### config.mk
export PLATFORM = asap7
export DESIGN_NAME = base_string_to_decimal_flat
export DESIGN_NICKNAME = d
export VERILOG_FILES = /design/src/rtl/base_string_to_decimal_pkg.sv /design/src/rtl/base_string_to_decimal_if.sv /design/src/rtl/base_string_to_decimal_decode.sv /design/src/rtl/base_string_to_decimal.sv /design/src/flat_wrapper.sv
export SDC_FILE = /design/constraint.sdc
export NUM_CORES = 1
export LEC_CHECK = 0
export BUFFER_PORTS_ARGS = -buffer_cell BUFx2_ASAP7_75t_R
export CORE_ASPECT_RATIO = 0.75
export CORE_MARGIN = 0.5
export CORE_UTILIZATION = 41
export CORNER = BC
export DETAILED_ROUTE_END_ITERATION = 16
export SYNTH_ARGS = -nofsm -noshare
export SYNTH_HDL_FRONTEND = slang
export SYNTH_HIERARCHICAL = 1
export SYNTH_MINIMUM_KEEP_SIZE = 0
export SYNTH_SLANG_ARGS = --single-unit
### constraint.sdc
# times in ps, capacitances in fF
create_clock -name clk -period 890 [get_ports clk]
set_input_delay 178 -clock clk [delete_from_list [all_inputs] [get_ports clk]]
set_output_delay 178 -clock clk [all_outputs]
set_load 10 [all_outputs]
### src/rtl/base_string_to_decimal_pkg.sv
// Shared types and constants for the base-N ASCII string to binary converter.
package base_conv_pkg;

    localparam int unsigned BASE_W = 5;
    localparam int unsigned CHAR_W = 8;
    localparam int unsigned ERR_W  = 3;

    typedef enum logic [1:0] {
        IDLE  = 2'd0,
        ACCUM = 2'd1,
        DONE  = 2'd2
    } state_e;

    localparam logic [ERR_W-1:0] ERR_BASE  = 3'b001;
    localparam logic [ERR_W-1:0] ERR_DIGIT = 3'b010;
    localparam logic [ERR_W-1:0] ERR_OVF   = 3'b100;
    localparam logic [ERR_W-1:0] ERR_EMPTY = 3'b111;

    localparam logic [CHAR_W-1:0] ASC_0   = 8'h30;
    localparam logic [CHAR_W-1:0] ASC_9   = 8'h39;
    localparam logic [CHAR_W-1:0] ASC_A   = 8'h41;
    localparam logic [CHAR_W-1:0] ASC_F   = 8'h46;
    localparam logic [CHAR_W-1:0] ASC_LA  = 8'h61;
    localparam logic [CHAR_W-1:0] ASC_LF  = 8'h66;
    localparam logic [CHAR_W-1:0] ASC_SP  = 8'h20;
    localparam logic [CHAR_W-1:0] ASC_NUL = 8'h00;

    localparam logic [BASE_W-1:0] BASE_MIN = 5'd2;
    localparam logic [BASE_W-1:0] BASE_MAX = 5'd16;

endpackage

### src/rtl/base_string_to_decimal_if.sv
// Character-in / result-out valid-ready bundle for the string converter.
interface base_string_to_decimal_if #(
    parameter int unsigned VALUE_W = 32
);
    import base_conv_pkg::*;

    logic [BASE_W-1:0]  base;
    logic               in_valid;
    logic               in_ready;
    logic [CHAR_W-1:0]  in_char;
    logic               in_last;
    logic               out_valid;
    logic               out_ready;
    logic [VALUE_W-1:0] out_value;
    logic [ERR_W-1:0]   out_err;

    modport master (
        output base, in_valid, in_char, in_last, out_ready,
        input  in_ready, out_valid, out_value, out_err
    );

    modport slave (
        input  base, in_valid, in_char, in_last, out_ready,
        output in_ready, out_valid, out_value, out_err
    );

endinterface

### src/rtl/base_string_to_decimal_decode.sv
// Combinational ASCII classifier: hex digit value, padding flag, digit flag.
module ascii_digit_decode
    import base_conv_pkg::*;
(
    input  logic [CHAR_W-1:0] char_i,
    output logic              is_digit_c,
    output logic              is_pad_c,
    output logic [3:0]        digit_c
);

    always_comb begin
        is_digit_c = 1'b0;
        is_pad_c   = 1'b0;
        digit_c    = 4'd0;
        if (char_i >= ASC_0 && char_i <= ASC_9) begin
            is_digit_c = 1'b1;
            digit_c    = 4'(char_i - ASC_0);
        end else if (char_i >= ASC_A && char_i <= ASC_F) begin
            is_digit_c = 1'b1;
            digit_c    = 4'(char_i - ASC_A + 8'd10);
        end else if (char_i >= ASC_LA && char_i <= ASC_LF) begin
            is_digit_c = 1'b1;
            digit_c    = 4'(char_i - ASC_LA + 8'd10);
        end else if (char_i == ASC_SP || char_i == ASC_NUL) begin
            is_pad_c = 1'b1;
        end
    end

endmodule

### src/rtl/base_string_to_decimal.sv
// Accumulates an MSB-first ASCII digit string in base 2..16 into an unsigned binary value.
module base_string_to_decimal
    import base_conv_pkg::*;
#(
    parameter int unsigned VALUE_W   = 32,
    parameter int unsigned MAX_CHARS = 16
) (
    input  logic                     clk,
    input  logic                     rst,
    base_string_to_decimal_if.slave  bus
);

    localparam int unsigned ACC_W = VALUE_W + 5;
    localparam int unsigned CNT_W = $clog2(MAX_CHARS + 1);

    state_e             state_q, state_d;
    logic [BASE_W-1:0]  base_q, base_d;
    logic [VALUE_W-1:0] acc_q, acc_d;
    logic [ERR_W-1:0]   err_q, err_d;
    logic [CNT_W-1:0]   cnt_q, cnt_d;
    logic               seen_q, seen_d;
    logic               in_ready_q, in_ready_d;
    logic               out_valid_q, out_valid_d;
    logic [VALUE_W-1:0] out_value_q, out_value_d;
    logic [ERR_W-1:0]   out_err_q, out_err_d;

    logic               is_digit, is_pad;
    logic [3:0]         digit;
    logic               accept;
    logic [BASE_W-1:0]  base_cur;
    logic [VALUE_W-1:0] acc_cur;
    logic [ERR_W-1:0]   err_cur;
    logic [CNT_W-1:0]   cnt_cur;
    logic               seen_cur;
    logic [ACC_W-1:0]   prod;

    ascii_digit_decode u_decode (
        .char_i     (bus.in_char),
        .is_digit_c (is_digit),
        .is_pad_c   (is_pad),
        .digit_c    (digit)
    );

    assign bus.in_ready  = in_ready_q;
    assign bus.out_valid = out_valid_q;
    assign bus.out_value = out_value_q;
    assign bus.out_err   = out_err_q;

    always_ff @(posedge clk or posedge rst) begin
        if (rst) begin
            state_q     <= IDLE;
            base_q      <= '0;
            acc_q       <= '0;
            err_q       <= '0;
            cnt_q       <= '0;
            seen_q      <= 1'b0;
            in_ready_q  <= 1'b1;
            out_valid_q <= 1'b0;
            out_value_q <= '0;
            out_err_q   <= '0;
        end else begin
            state_q     <= state_d;
            base_q      <= base_d;
            acc_q       <= acc_d;
            err_q       <= err_d;
            cnt_q       <= cnt_d;
            seen_q      <= seen_d;
            in_ready_q  <= in_ready_d;
            out_valid_q <= out_valid_d;
            out_value_q <= out_value_d;
            out_err_q   <= out_err_d;
        end
    end

    always_comb begin
        state_d     = state_q;
        base_d      = base_q;
        acc_d       = acc_q;
        err_d       = err_q;
        cnt_d       = cnt_q;
        seen_d      = seen_q;
        in_ready_d  = in_ready_q;
        out_valid_d = out_valid_q;
        out_value_d = out_value_q;
        out_err_d   = out_err_q;

        accept   = bus.in_valid & in_ready_q;
        base_cur = base_q;
        acc_cur  = acc_q;
        err_cur  = err_q;
        cnt_cur  = cnt_q;
        seen_cur = seen_q;

        // The first char of a string starts from a clean context with the live base.
        if (state_q == IDLE) begin
            base_cur = bus.base;
            acc_cur  = '0;
            err_cur  = (bus.base < BASE_MIN || bus.base > BASE_MAX) ? ERR_BASE : '0;
            cnt_cur  = '0;
            seen_cur = 1'b0;
        end

        prod = ACC_W'(acc_cur) * ACC_W'(base_cur) + ACC_W'(digit);

        case (state_q)
            IDLE, ACCUM: begin
                if (accept) begin
                    base_d = base_cur;
                    acc_d  = acc_cur;
                    err_d  = err_cur;
                    cnt_d  = cnt_cur;
                    seen_d = seen_cur;
                    if (!is_pad) begin
                        seen_d = 1'b1;
                        // Errors are sticky: later chars only drain.
                        if (err_cur == '0) begin
                            if (!is_digit || {1'b0, digit} >= base_cur) begin
                                err_d = ERR_DIGIT;
                            end else if (cnt_cur == CNT_W'(MAX_CHARS)) begin
                                err_d = ERR_OVF;
                            end else if (prod[ACC_W-1:VALUE_W] != '0) begin
                                err_d = ERR_OVF;
                            end else begin
                                acc_d = prod[VALUE_W-1:0];
                                cnt_d = cnt_cur + CNT_W'(1);
                            end
                        end
                    end
                    if (bus.in_last) begin
                        state_d     = DONE;
                        in_ready_d  = 1'b0;
                        out_valid_d = 1'b1;
                        if (!seen_d && err_d == '0) begin
                            out_err_d   = ERR_EMPTY;
                            out_value_d = '0;
                        end else begin
                            out_err_d   = err_d;
                            out_value_d = (err_d == '0) ? acc_d : '0;
                        end
                    end else begin
                        state_d = ACCUM;
                    end
                end
            end
            DONE: begin
                if (bus.out_ready) begin
                    state_d     = IDLE;
                    in_ready_d  = 1'b1;
                    out_valid_d = 1'b0;
                end
            end
            default: begin
                state_d     = IDLE;
                in_ready_d  = 1'b1;
                out_valid_d = 1'b0;
            end
        endcase
    end

endmodule

### src/flat_wrapper.sv
// flat-port wrapper written by rule: the top's interface ports become plain ports
module base_string_to_decimal_flat import base_conv_pkg::*;
#(
    parameter int unsigned VALUE_W   = 32,
    parameter int unsigned MAX_CHARS = 16
)
  (clk, rst, bus_base, bus_in_valid, bus_in_char, bus_in_last, bus_out_ready, bus_in_ready, bus_out_valid, bus_out_value, bus_out_err);
  base_string_to_decimal_if #(.VALUE_W(VALUE_W)) bus_i ();
  input  logic clk;
  input  logic rst;
  input wire logic [$bits(bus_i.base)-1:0] bus_base;
  input wire logic [$bits(bus_i.in_valid)-1:0] bus_in_valid;
  input wire logic [$bits(bus_i.in_char)-1:0] bus_in_char;
  input wire logic [$bits(bus_i.in_last)-1:0] bus_in_last;
  input wire logic [$bits(bus_i.out_ready)-1:0] bus_out_ready;
  output wire logic [$bits(bus_i.in_ready)-1:0] bus_in_ready;
  output wire logic [$bits(bus_i.out_valid)-1:0] bus_out_valid;
  output wire logic [$bits(bus_i.out_value)-1:0] bus_out_value;
  output wire logic [$bits(bus_i.out_err)-1:0] bus_out_err;
  assign bus_i.base = bus_base;
  assign bus_i.in_valid = bus_in_valid;
  assign bus_i.in_char = bus_in_char;
  assign bus_i.in_last = bus_in_last;
  assign bus_i.out_ready = bus_out_ready;
  assign bus_in_ready = bus_i.in_ready;
  assign bus_out_valid = bus_i.out_valid;
  assign bus_out_value = bus_i.out_value;
  assign bus_out_err = bus_i.out_err;
  base_string_to_decimal #(.VALUE_W(VALUE_W), .MAX_CHARS(MAX_CHARS)) u_core (.clk(clk), .rst(rst), .bus(bus_i));
endmodule
# After elaboration in Yosys (flattened, before gate mapping)
# Cells that the tools add are included.
[totals] reg_bits=85 wordCells=105 out_inout_bits=37 rom_bits=0 n_memories=0 latchBits=0 ramBits=0 in_bits=18
[op_classes] eq_ne=7 n_mux=51 shifts=0 reduce_logical=19 n_mul=1 order_cmp=9 div_mod_pow=0 n_addsub=7 bitwise=1
[op_table] operator="2-to-1 mux 32 bit" n=8
[op_table] operator="adder 37 x 4 -> 37 bit" n=1
[op_table] operator="multiplier 32 x 5 -> 37 bit" n=1
[op_table] operator="2-to-1 mux 5 bit" n=7
[op_table] operator="2-to-1 mux 3 bit" n=9
[op_table] operator="2-to-1 mux 1 bit" n=18
[op_table] operator="greater-or-equal comparator 8 x 7 -> 1 bit (second input constant)" n=2
[op_table] operator="less-or-equal comparator 8 x 7 -> 1 bit (second input constant)" n=2
[op_table] operator="2-to-1 mux 4 bit" n=3
[op_table] operator="subtractor 4 x 1 -> 4 bit (second input constant)" n=3
[op_table] operator="adder 4 bit (second input constant)" n=2
[op_table] operator="equality test 8 x 6 -> 1 bit (second input constant)" n=1
[op_table] operator="greater-or-equal comparator 8 x 6 -> 1 bit (second input constant)" n=1
[op_table] operator="less-or-equal comparator 8 x 6 -> 1 bit (second input constant)" n=1
[op_table] operator="logical NOT 8 bit" n=1
[op_table] operator="logical NOT 3 bit" n=2
[op_table] operator="2-to-1 mux 2 bit" n=3
[op_table] operator="AND reduction 3 bit" n=2
[op_table] operator="adder 5 x 1 -> 5 bit (second input constant)" n=1
[op_table] operator="equality test 5 bit (second input constant)" n=1
[op_table] operator="greater-or-equal comparator 4 x 5 -> 1 bit" n=1
[op_table] operator="> comparator 5 bit (second input constant)" n=1
[op_table] operator="less-than comparator 5 x 2 -> 1 bit (second input constant)" n=1
[op_table] operator="nonzero test 5 bit" n=1
[op_table] operator="other kinds (13)" n=22

# Longest topological paths before layout
# Gate-level depths: netlist of the first run.
[depth] depth_word=17 mapped_depth=24 mapped_depth_nobuf=19

# Modules after synthesis
# Netlist of the first run, hierarchy kept.
[by_module_without_submodules] module="base_string_to_decimal" cells_per_inst=1328 instances=1 seq_area_each_um2=32.222 area_per_inst_um2=159.855
[by_module_without_submodules] module="ascii_digit_decode" cells_per_inst=26 instances=1 seq_area_each_um2=0.000 area_per_inst_um2=2.187

# Worst setup path before layout of the first run
# OpenSTA, ideal clock, no wires.
[synth_path] path_type="input to register" start="input port bus_in_char[2]" end="register u_core.out_value_q[30], in the netlist u_core/bus.out_value[30]" arrival_time_ps=670.1 path_buffers=4 setup_slack_ps=205.1 path_stages=21 setup_time_ps=14.8 required_time_ps=875.2 cell_sequence="OAI21x1 AND5x1 AO21x1 INVx1 FAx1 AND2x2 FAx1 BUFx2 OR5x1 AO221x1 AND3x2 OA211x2 BUFx3 OR3x1 NAND3x1 AOI211x1 BUFx3 BUFx6f AND2x4 OAI21x1 AO22x2"
[synth_between] elab_chain_len=17 elab_cells_between_ends=52 cone_classes="add/sub (6); order compare (7); eq/ne (1); mux (27); reduce/logical (11)"
[synth_rtl] element="start: declaration" line_no="flat_wrapper.sv:13" source="input wire logic [$bits(bus_i.in_char)-1:0] bus_in_char;"
[synth_rtl] element="subtractor 4 x 1 -> 4 bit (tied with other cells)" line_no="base_string_to_decimal_decode.sv:20, base_string_to_decimal_decode.sv:23"
[synth_rtl] element="adder 4 bit / logical AND 1 bit (equally long branches)" line_no="base_string_to_decimal_decode.sv:20, base_string_to_decimal_decode.sv:23, base_string_to_decimal_decode.sv:21"
[synth_rtl] element="2-to-1 mux 4 bit" line_no="base_string_to_decimal_decode.sv:21" source="end else if (char_i >= ASC_LA && char_i <= ASC_LF) begin"
[synth_rtl] element="2-to-1 mux 4 bit" line_no="base_string_to_decimal_decode.sv:18" source="end else if (char_i >= ASC_A && char_i <= ASC_F) begin"
[synth_rtl] element="2-to-1 mux 4 bit *" line_no="base_string_to_decimal_decode.sv:15" source="if (char_i >= ASC_0 && char_i <= ASC_9) begin"
[synth_rtl] element="named net u_core.digit[2]" line_no="base_string_to_decimal.sv:28" source="logic [3:0] digit;"
[synth_rtl] element="adder 37 x 4 -> 37 bit" line_no="base_string_to_decimal.sv:103" source="prod = ACC_W'(acc_cur) * ACC_W'(base_cur) + ACC_W'(digit);"
[synth_rtl] element="nonzero test 5 bit" line_no="base_string_to_decimal.sv:121" source="end else if (prod[ACC_W-1:VALUE_W] != '0) begin"
[synth_rtl] element="[2 not listed]"
[synth_rtl] element="2-to-1 mux 3 bit" line_no="base_string_to_decimal.sv:117" source="if (!is_digit || {1'b0, digit} >= base_cur) begin"
[synth_rtl] element="2-to-1 mux 3 bit" line_no="base_string_to_decimal.sv:116" source="if (err_cur == '0) begin"
[synth_rtl] element="2-to-1 mux 3 bit" line_no="base_string_to_decimal.sv:113" source="if (!is_pad) begin"
[synth_rtl] element="2-to-1 mux 3 bit" line_no="base_string_to_decimal.sv:107" source="if (accept) begin"
[synth_rtl] element="2-to-1 mux 3 bit" line_no="base_string_to_decimal.sv:105" source="case (state_q)"
[synth_rtl] element="logical NOT 3 bit" line_no="base_string_to_decimal.sv:133, base_string_to_decimal.sv:138"
[synth_rtl] element="2-to-1 mux 32 bit / logical AND 1 bit (equally long branches)" line_no="base_string_to_decimal.sv:138, base_string_to_decimal.sv:133"
[synth_rtl] element="2-to-1 mux 32 bit *" line_no="base_string_to_decimal.sv:133" source="if (!seen_d && err_d == '0) begin"
[synth_rtl] element="end signal: assignment" line_no="base_string_to_decimal.sv:70" source="out_value_q <= out_value_d;"
[synth_rtl] element="end: declaration" line_no="base_string_to_decimal.sv:24" source="logic [VALUE_W-1:0] out_value_q, out_value_d;"
# Mark *: on every way through the listed nets, which the timed path passes. The rest lies on a longest branch. The select of a mux whose other input is x is not followed.
# A chain may end at the register's enable or synchronous reset.

# Worst setup path in the final report of the first run
[layout_path] start="register u_core.state_q[1]" end="register u_core.out_value_q[23], in the netlist u_core/bus.out_value[23]"
[layout_between] elab_chain_len=15 elab_cells_between_ends=36 cone_classes="add/sub (1); mul (1); order compare (1); eq/ne (2); mux (22); reduce/logical (9)"
[layout_rtl] element="start: declaration" line_no="base_string_to_decimal.sv:16" source="state_e state_q, state_d;"
[layout_rtl] element="start signal: assignment" line_no="base_string_to_decimal.sv:62" source="state_q <= state_d;"
[layout_rtl] element="logical NOT 2 bit" line_no="base_string_to_decimal.sv:95, base_string_to_decimal.sv:105"
[layout_rtl] element="2-to-1 mux 32 bit / 2-to-1 mux 5 bit (equally long branches)" line_no="base_string_to_decimal.sv:95" source="if (state_q == IDLE) begin"
[layout_rtl] element="multiplier 32 x 5 -> 37 bit" line_no="base_string_to_decimal.sv:103"
[layout_rtl] element="adder 37 x 4 -> 37 bit" line_no="base_string_to_decimal.sv:103"
[layout_rtl] element="nonzero test 5 bit" line_no="base_string_to_decimal.sv:121"
[layout_rtl] element="2-to-1 mux 3 bit" line_no="base_string_to_decimal.sv:121"
[layout_rtl] element="2-to-1 mux 3 bit" line_no="base_string_to_decimal.sv:119" source="end else if (cnt_cur == CNT_W'(MAX_CHARS)) begin"
[layout_rtl] element="2-to-1 mux 3 bit" line_no="base_string_to_decimal.sv:117"
[layout_rtl] element="2-to-1 mux 3 bit" line_no="base_string_to_decimal.sv:116"
[layout_rtl] element="2-to-1 mux 3 bit" line_no="base_string_to_decimal.sv:113"
[layout_rtl] element="2-to-1 mux 3 bit" line_no="base_string_to_decimal.sv:107"
[layout_rtl] element="2-to-1 mux 3 bit" line_no="base_string_to_decimal.sv:105"
[layout_rtl] element="logical NOT 3 bit" line_no="base_string_to_decimal.sv:133, base_string_to_decimal.sv:138"
[layout_rtl] element="2-to-1 mux 32 bit / logical AND 1 bit (equally long branches)" line_no="base_string_to_decimal.sv:138, base_string_to_decimal.sv:133"
[layout_rtl] element="2-to-1 mux 32 bit" line_no="base_string_to_decimal.sv:133"
# Parallel ways exist; a longest one is shown, timed or not. The select of a mux whose other input is x is not followed.

==> results of run 1 <==
==> cells in the final DEF, fill, tap and decap left out, drive strengths merged <==
| cell type | netlist | routed |
|---|---|---|
| OR3 | 70 | 70 |
| XOR2 | 55 | 55 |
| OR5 | 11 | 11 |
| AO21 | 68 | 68 |
| OA31 | 3 | 3 |
| NOR2 | 127 | 127 |
| NAND3 | 6 | 6 |
| NAND2 | 77 | 77 |
| NOR3 | 1 | 1 |
| OR2 | 47 | 47 |
| AND2 | 23 | 23 |
| AND4 | 10 | 10 |
| OAI22 | 10 | 10 |
| AOI22 | 4 | 4 |
| OA222 | 1 | 1 |
| INV | 218 | 224 |
| AOI21 | 9 | 9 |
| DFFASRHQN | 85 | 85 |
| AND5 | 5 | 5 |
| AOI221 | 1 | 1 |
| AO22 | 34 | 34 |
| FA | 92 | 92 |
| AOI211 | 5 | 5 |
| AND3 | 53 | 53 |
| OR4 | 21 | 21 |
| OA21 | 78 | 78 |
| AO32 | 2 | 2 |
| AO211 | 2 | 2 |
| MAJ | 24 | 24 |
| CKINVDC | 0 | 1 |
| OA22 | 4 | 4 |
| AO221 | 6 | 6 |
| XNOR2 | 59 | 59 |
| OAI21 | 23 | 23 |
| TIEHI | 1 | 85 |
| BUF | 93 | 78 |
| OA211 | 26 | 26 |
==> synthesized netlist by cell type (all sizes together) (11+ instances only) <==
library cell,instances,share of area [%]
INV,218,5.9
NOR2,127,6.9
BUF,93,4.4
FA,92,12
DFFASRHQN,85,20
OA21,78,4.9
NAND2,77,4.2
OR3,70,3.8
AO21,68,3.7
XNOR2,59,5.9
XOR2,55,5.5
AND3,53,2.9
OR2,47,2.6
AO22,34,3.0
OA211,26,1.9
MAJ,24,1.9
AND2,23,1.3
OAI21,23,1.7
OR4,21,1.3
OR5,11,0.79
==> cell type report <==
type	instances	area [um^2]
Fill cell	2069	219.3
Multi-Input combinational cell	957	113.2
Sequential cell	85	32.22
Inverter	218	9.550
Timing Repair Buffer	69	5.365
Tie cell	85	3.718
Tap cell	126	3.674
Clock buffer	9	1.575
Clock inverter	7	0.8894
==> cells by family (layout without fill, tap and decap cells) <==
logic type	after synthesis	count (layout)	share of synthesized area [%]
flip-flops	85	85	19.88
adder cells (fa/ha/maj)	116	116	13.53
AND/OR/NAND/NOR	451	451	25.43
XOR/XNOR	114	114	11.31
buffers and inverters	311	303	10.25
AO/OA/AOI/OAI	276	276	19.57
other	1	85	0.02699
==> metrics by stage <==
step / setup WS (ps) / instance area (um^2) / utilization (%) / instances
floorplan: 205.1 / 165.7 / - / 1438
global placement: 58.26 / 167.7 / 43.06 / 1540
detailed placement: 47.45 / 167.7 / 43.06 / 1540
CTS: 96.52 / 170.2 / 43.70 / 1556
global route: 52.43 / 170.2 / 43.70 / 1556
finish: 69.12 / 170.2 / 43.70 / 1556
==> state kept, by name (all words and copies together) (netlist names) <==
signal / count
u_core/acc_q: 32
u_core/base_q: 5
u_core/bus.in_ready: 1
u_core/bus.out_err: 3
u_core/bus.out_valid: 1
u_core/bus.out_value: 32
u_core/cnt_q: 5
u_core/err_q: 3
u_core/seen_q: 1
u_core/state_q: 2
==> layer usage <==
metal	vias to the layer above	share of wire (%)	global-route usage [%]	wire length [um]
M1	4271	-	-	-
M2	7015	43	28.32	1607
M3	762	46	19.83	1722
M4	67	9.5	2.270	355
M5	0	1.5	1.499	57
M6	0	0	0	0
M7	-	0	0	0
==> path summary, 6_finish.rpt <==
check / start / endpoint / slack (ps) / depth (start not counted)
setup / recovery: u_core/state_q[1] / u_core/bus.out_value[23] / 69 / 18
hold / removal: u_core/bus.out_value[0] / u_core/bus.out_value[0] / 39 / 1
setup reg to reg: u_core/state_q[1] / u_core/bus.out_value[23] / 69 / 18
hold reg to reg: u_core/bus.out_value[0] / u_core/bus.out_value[0] / 39 / 1
max in group asynchronous: rst / u_core/bus.in_ready / 581 / 3
min in group asynchronous: rst / u_core/bus.out_value[6] / 157 / 2
==> summary.txt, run 1 <==
Status
  • Status: finished, final reports clean

Setup path
  • Delay-heaviest family, CP: simple AND/OR/NAND/NOR gates
  • CP Cell Sequence: AND2x2 > BUFx3 > OR3x1 > XOR2x2 > FAx1 > INVx1 > FAx1 > XNOR2x2 > OR2x2 > OR5x1 > AND3x2 > OA211x2 > OAI21x1 > OA211x2 > AND3x2 > NAND2x1 > OAI21x1 > AO22x2
  • CP Class: reg -> reg
  • Crit path max-delay cell type: DFFASRHQNx1
  • Startpoint types: flip-flop
  • Critical Path AT: 852 ps
  • Worst path max stage delay: 92 ps
  • Critical path fanouts, max: 43
  • WP data required: 921 ps
  • CP endpoint kind: flip-flop
  • WP buf/inv: 2

CTS
  • Post-CTS Resized: 0
  • Worst-path clk slew: 17 ps
  • Htree depth: 3
  • CTS tree: done
  • Total clock sinks: 85
  • Worst-Skew Late Latency: 46 ps
  • Clock buffer depth: 2
  • # hold bufs at CTS: 0
  • Root buffer cell: BUFx8
  • Setup Fix Bufs, Post-CTS: 0
  • Number of buffers created by CTS: 9

Route
  • DRT iter0 DRCs: 332
  • Vias: 12120
  • Routed wire length: 3.743 mm
  • # DRC: 0
  • Via density: 7.786
  • Post-route ant nets: 0
  • Drt wl/cell: 2.406 um
  • DR pass1 iterations: 4

GRT
  • Remaining Overflow, GRT: 0
  • Vias in the first global route: 10670
  • Largest net degree at the start of global routing: 51
  • GRT Total Usage: 10.63%
  • Global-route wire length before repair: 5.832 mm

STA
  • Fin. max-slew vios: 0
  • Setup-failing EPs final: 0
  • Worst hold slack: 38.71 ps
  • Period utilization: 92.23%
  • RSZ-0062 raised after global routing: false
  • Slew headroom: 27.15%
  • Max Freq: 1218 MHz
  • Setup Total Neg Slack: 0 ps
  • Post-route minimum period: 820.9 ps
  • Final Skew: 4.770 ps
  • Final Hold Viols: 0
  • Slew of the pin with the lowest slew margin: 233.1 ps

Synthesis
  • Synthesized area per cell: 0.1197 um^2
  • Yosys Warn Count: 34
  • Synth unique cells: 50
  • Mapped cell area: 162.0 um^2
  • Dominant synthesized flop cell: DFFASRHQNx1
  • Post-Syn Instances: 1354
  • Asr flop ratio synth: 100.0%
  • Sequential-to-total area share from yosys stat: 19.88%
  • Synthesized flop and latch total: 85

Placement
  • Placer's final routability congestion estimate: 0.5825
  • Hpwl dp: 2.788 mm
  • Port Buffers: 54

Finish
  • Inserted Diodes: 0
  • Ratio of cells with drive above 1 in the final layout: 30.98%
  • Final nets: 1535
  • Area grow syn2layout: 5.021%

Die
  • Initial Util: 41.61%
  • Die Area: 436.4 um^2
  • Row count: 63
  • Die Span Y: 18.22 um
  • Core region area: 389.5 um^2
  • Die X: 23.96 um
  • Ports: 55

Flow run
  • Max cap viols: 0

Min path
  • HP Class: reg -> reg
Power of run 1 is left out: the tool's default activity adds up to more than one toggle a clock period on the data nets, which glitch-free logic cannot reach.
==> run 2, diff against run 1 <==
CTS_BUF_LIST = BUFx4_ASAP7_75t_R   (was default)
==> run 2 against run 1 <==
  * Cell count is the same
  * Register-to-register slack gained 3 ps
  * Sequential cell count is the same
  * Setup slack gained 3.3 ps
  * Sequential share of layout area grew 0.073 points
  * Non-clock buffer count is the same
  * Global-route usage is essentially flat
  * Via count shrank 0.40%
  * Critical path depth is the same
==> summary.txt, run 2 (same netlist as run 1, synthesis figures left out) <==
Status
  • Status: finished, final reports clean

CTS
  • Post-CTS Resized: 0
  • # hold bufs at CTS: 0
  • CTS tree: done
  • Htree depth: 3
  • Number of buffers created by CTS: 9
  • Root buffer cell: BUFx4
  • Setup Fix Bufs, Post-CTS: 0
  • Worst-path clk slew: 23 ps
  • Total clock sinks: 85
  • Clock buffer depth: 2
  • Worst-Skew Late Latency: 54 ps

Finish
  • Ratio of cells with drive above 1 in the final layout: 30.98%
  • Most common cell after layout, fill and taps aside: INVx1
  • Inserted Diodes: 0
  • Reg area: 32.22 um^2
  • Final nets: 1535
  • Most frequent cells in the layout: INVx1 (217), NOR2x1 (127), FAx1 (92), DFFASRHQNx1 (85), TIEHIx1 (85)
  • Area grow syn2layout: 4.616%
  • Fillers: 2068
  • Multi-input combinational cell area: 113.2 um^2
  • Final Non-Filler Cells: 1556

STA
  • Final Hold Viols: 0
  • Post-route minimum period: 817.6 ps
  • Fin. max-slew vios: 0
  • Slew headroom: 26.00%
  • Slew of the pin with the lowest slew margin: 236.8 ps
  • Setup Total Neg Slack: 0 ps
  • RSZ-0062 raised after global routing: false
  • Period utilization: 91.87%
  • Setup-failing EPs final: 0
  • Max Freq: 1223 MHz
  • Final Skew: 5.657 ps

Setup path
  • CP Class: reg -> reg
  • Startpoint types: flip-flop
  • RR Startpoint: u_core/state_q[1]
  • R2R depth: 18
  • WP data required: 930 ps
  • Critical path fanouts, max: 43
  • Critical Path AT: 858 ps
  • R2R Setup Slk: 72 ps
  • R2R Path End: u_core/bus.out_value[23]
  • CP endpoint kind: flip-flop

GRT
  • Vias in the first global route: 10660
  • Largest net degree at the start of global routing: 51
  • GRT Total Usage: 10.64%
  • Remaining Overflow, GRT: 0
  • Global-route wire length before repair: 5.831 mm

Die
  • Die Area: 436.4 um^2
  • Ports: 55
  • Row count: 63
  • Initial Util: 41.61%
  • Core region area: 389.5 um^2
  • Die Span Y: 18.22 um
  • Die X: 23.96 um

Route
  • Vias: 12070
  • DR WL M4: 347 um
  • DR WL M3: 1.710 mm
  • Via density: 7.755
  • Routed wire length: 3.735 mm
  • Drt wl/cell: 2.400 um
  • WL M2: 1.619 mm
  • Post-route ant nets: 0
  • # DRC: 0
  • DR pass1 iterations: 4
  • DRT iter0 DRCs: 322

Placement
  • Inst Count DP: 1540
  • Hpwl dp: 2.788 mm
  • Placer's final routability congestion estimate: 0.5825
  • Port Buffers: 54

Min path
  • HP Class: reg -> reg
  • WHS Endpoint: u_core/bus.out_value[0]
  • Min-delay src: u_core/bus.out_value[0]
  • Worst hold stages: 1

Flow run
  • Max cap viols: 0
==> run 2: cell count changes in the layout (fill, tap and decap cells not counted) <==
cell,delta
BUFx8,-9
BUFx4,+9
==> run 2: how the worst max path moves through the flow <==
stage,start,endpoint,slack [ps],cells past startpoint
after floorplan,bus_in_char[2],u_core/bus.out_value[30],205,21
after global placement,bus_in_char[2],u_core/bus.out_value[23],58,18
after detailed placement,bus_in_char[2],u_core/bus.out_value[23],47,18
after CTS,u_core/state_q[1],u_core/bus.out_value[14],97,17
after global routing,u_core/state_q[1],u_core/bus.out_value[23],52,18
final,u_core/state_q[1],u_core/bus.out_value[23],72,18
==> run 2: layer usage <==
layer / share of wire [%] / GRT usage (%) / up-vias
M1: - / - / 4271
M2: 43 / 28.36 / 6987
M3: 46 / 19.79 / 740
M4: 9.3 / 2.296 / 69
M5: 1.6 / 1.575 / 0
M6: 0 / 0 / 0
M7: 0 / 0 / -
==> run 2: worst max-delay path: stages (launching register included) <==
cell         delay, ps
DFFASRHQNx1         94
AND2x2              68
BUFx3               50
OR3x1               26
XOR2x2              27
FAx1                29
INVx1               13
FAx1                71
XNOR2x2             35
OR2x2               20
OR5x1               33
AND3x2              17
OA211x2             31
OAI21x1             20
OA211x2             26
AND3x2              52
NAND2x1             79
OAI21x1             32
AO22x2              22
==> run 2: cell type report <==
type / count / area share [%]
inverters: 218 / 5.633
flip-flops and latches: 85 / 19.01
well taps: 126 / 2.167
multi-input cells: 957 / 66.77
clock buffers: 9 / 0.5418
clock inverters: 7 / 0.5246
repair buffers: 69 / 3.165
tie cells: 85 / 2.193
==> run 2: through the flow <==
stage	setup slack [ps]	hold WS, ps	cell area, um^2	util (%)
floorplan	205.1	37.23	165.7	-
CTS	96.64	38.86	169.5	43.53
global route	52.31	40.21	169.5	43.53
detailed placement	47.45	38.58	167.7	43.06
finish	72.39	38.91	169.5	43.53
global placement	58.26	38.59	167.7	43.06
Power of run 2 is left out for the same reason.
==> run 3, diff against run 2 <==
clock period = 920 ps   (was 890 ps; I/O delays follow)
==> run 3 against run 2 <==
  * Die area unchanged
  * Cell count about the same
  * Via count up 0.21%
  * Non-clock buffer count up 1
  * Worst hold slack better by 0.61 ps
  * Clock skew up 0.60 ps
  * Critical path depth unchanged
  * Register-to-register slack better by 51 ps
  * Setup slack better by 48 ps
==> summary.txt, run 3 (same netlist as run 1, synthesis figures left out) <==
Min path
  • HP Class: reg -> reg

CTS
  • CTS tree: done
  • Number of buffers created by CTS: 9
  • Clock buffer depth: 2
  • Setup Fix Bufs, Post-CTS: 0
  • Total clock sinks: 85
  • Root buffer cell: BUFx4
  • Post-CTS Resized: 0
  • Worst-Skew Late Latency: 55 ps
  • # hold bufs at CTS: 0
  • Worst-path clk slew: 23 ps
  • Htree depth: 3

Route
  • DR pass1 iterations: 4
  • Routed wire length: 3.722 mm
  • Drt wl/cell: 2.390 um
  • Post-route ant nets: 0
  • DRT iter0 DRCs: 256
  • Via density: 7.766
  • # DRC: 0
  • Vias: 12090

Die
  • Die X: 23.96 um
  • Core region area: 389.5 um^2
  • Die Area: 436.4 um^2
  • Die Span Y: 18.22 um
  • Ports: 55
  • Initial Util: 41.61%
  • Row count: 63

GRT
  • Remaining Overflow, GRT: 0
  • Vias in the first global route: 10880
  • Largest net degree at the start of global routing: 50
  • GRT Total Usage: 10.48%
  • Global-route wire length before repair: 5.786 mm

Finish
  • Most common cell after layout, fill and taps aside: INVx1
  • Fillers: 2037
  • Inserted Diodes: 0
  • Ratio of cells with drive above 1 in the final layout: 31.03%
  • Most frequent cells in the layout: INVx1 (217), NOR2x1 (127), FAx1 (92), DFFASRHQNx1 (85), TIEHIx1 (85)
  • Multi-input combinational cell area: 113.2 um^2
  • Final Instance Area: 169.5 um^2
  • Area grow syn2layout: 4.625%
  • Reg area: 32.22 um^2
  • Final nets: 1536
  • Final Non-Filler Cells: 1557

STA
  • Fin. max-slew vios: 0
  • Slew of the pin with the lowest slew margin: 240.0 ps
  • Setup-failing EPs final: 0
  • RSZ-0062 raised after global routing: false
  • Period utilization: 86.92%
  • Worst hold slack: 39.52 ps
  • Max Freq: 1251 MHz
  • Setup Total Neg Slack: 0 ps
  • Post-route minimum period: 799.6 ps
  • Final Skew: 6.254 ps
  • Final Hold Viols: 0
  • Slew headroom: 24.99%

Placement
  • Hpwl dp: 2.810 mm
  • Post-DP Area: 167.7 um^2
  • Port Buffers: 54
  • Inst Count DP: 1541
  • Placer's final routability congestion estimate: 0.5798

Status
  • Status: finished, final reports clean

Setup path
  • Startpoint types: primary input
  • Critical Path AT: 846 ps
  • Critical path fanouts, max: 26
  • CP Class: in -> reg
  • WP data required: 966 ps
  • CP endpoint kind: flip-flop

Flow run
  • Max cap viols: 0
## run 3: cell count changes in the layout (fill, tap and decap cells not counted), sizes merged
cell / delta
BUF: +1
## run 3: final timing paths
check                                           start                        to  slack [ps]  depth (start not counted)
worst max-delay path                   bus_in_char[2]  u_core/bus.out_value[11]         120                         18
worst min-delay path            u_core/bus.out_err[2]     u_core/bus.out_err[2]          40                          1
worst max register to register      u_core/state_q[1]  u_core/bus.out_value[14]         123                         17
worst min register to register  u_core/bus.out_err[2]     u_core/bus.out_err[2]          40                          1
max in group asynchronous                         rst       u_core/bus.in_ready         620                          3
min in group asynchronous                         rst   u_core/bus.out_value[6]         148                          2
## run 3: per-layer routing
metal,wire length (um),vias to the layer above,track usage (%)
M5,43,0,1.243
M2,1604,7026,27.74
M3,1701,736,19.67
M4,372,59,2.506
M1,-,4271,-
M6,0,0,0
M7,0,-,0
## run 3: cell type report
| cell class | instances | share of cell area (%) |
|---|---|---|
| clock buffers | 9 | 0.5418 |
| multi-input cells | 957 | 66.76 |
| flip-flops and latches | 85 | 19.01 |
| well taps | 126 | 2.167 |
| clock inverters | 7 | 0.5160 |
| tie cells | 85 | 2.193 |
| repair buffers | 70 | 3.182 |
| inverters | 218 | 5.633 |
## run 3: critical path: stages
cell     delay [ps]
BUFx2            17
OR4x1            30
OA211x2          31
AO21x1           22
INVx1            12
FAx1             43
XNOR2x2          33
FAx1            107
OR5x1            48
AO221x1          22
AND3x2           14
OA211x2          31
OAI21x1          20
OA211x2          26
AND3x2           52
NAND2x1          80
AO21x1           40
AO22x2           20
## run 3: per-stage QoR
step	setup WS (ps)	utilization, %
detailed placement	68.93	43.07
CTS	127.4	43.53
global route	104.9	43.53
global placement	78.06	43.07
finish	120.4	43.53
floorplan	229.1	-
Power of run 3 is left out for the same reason.
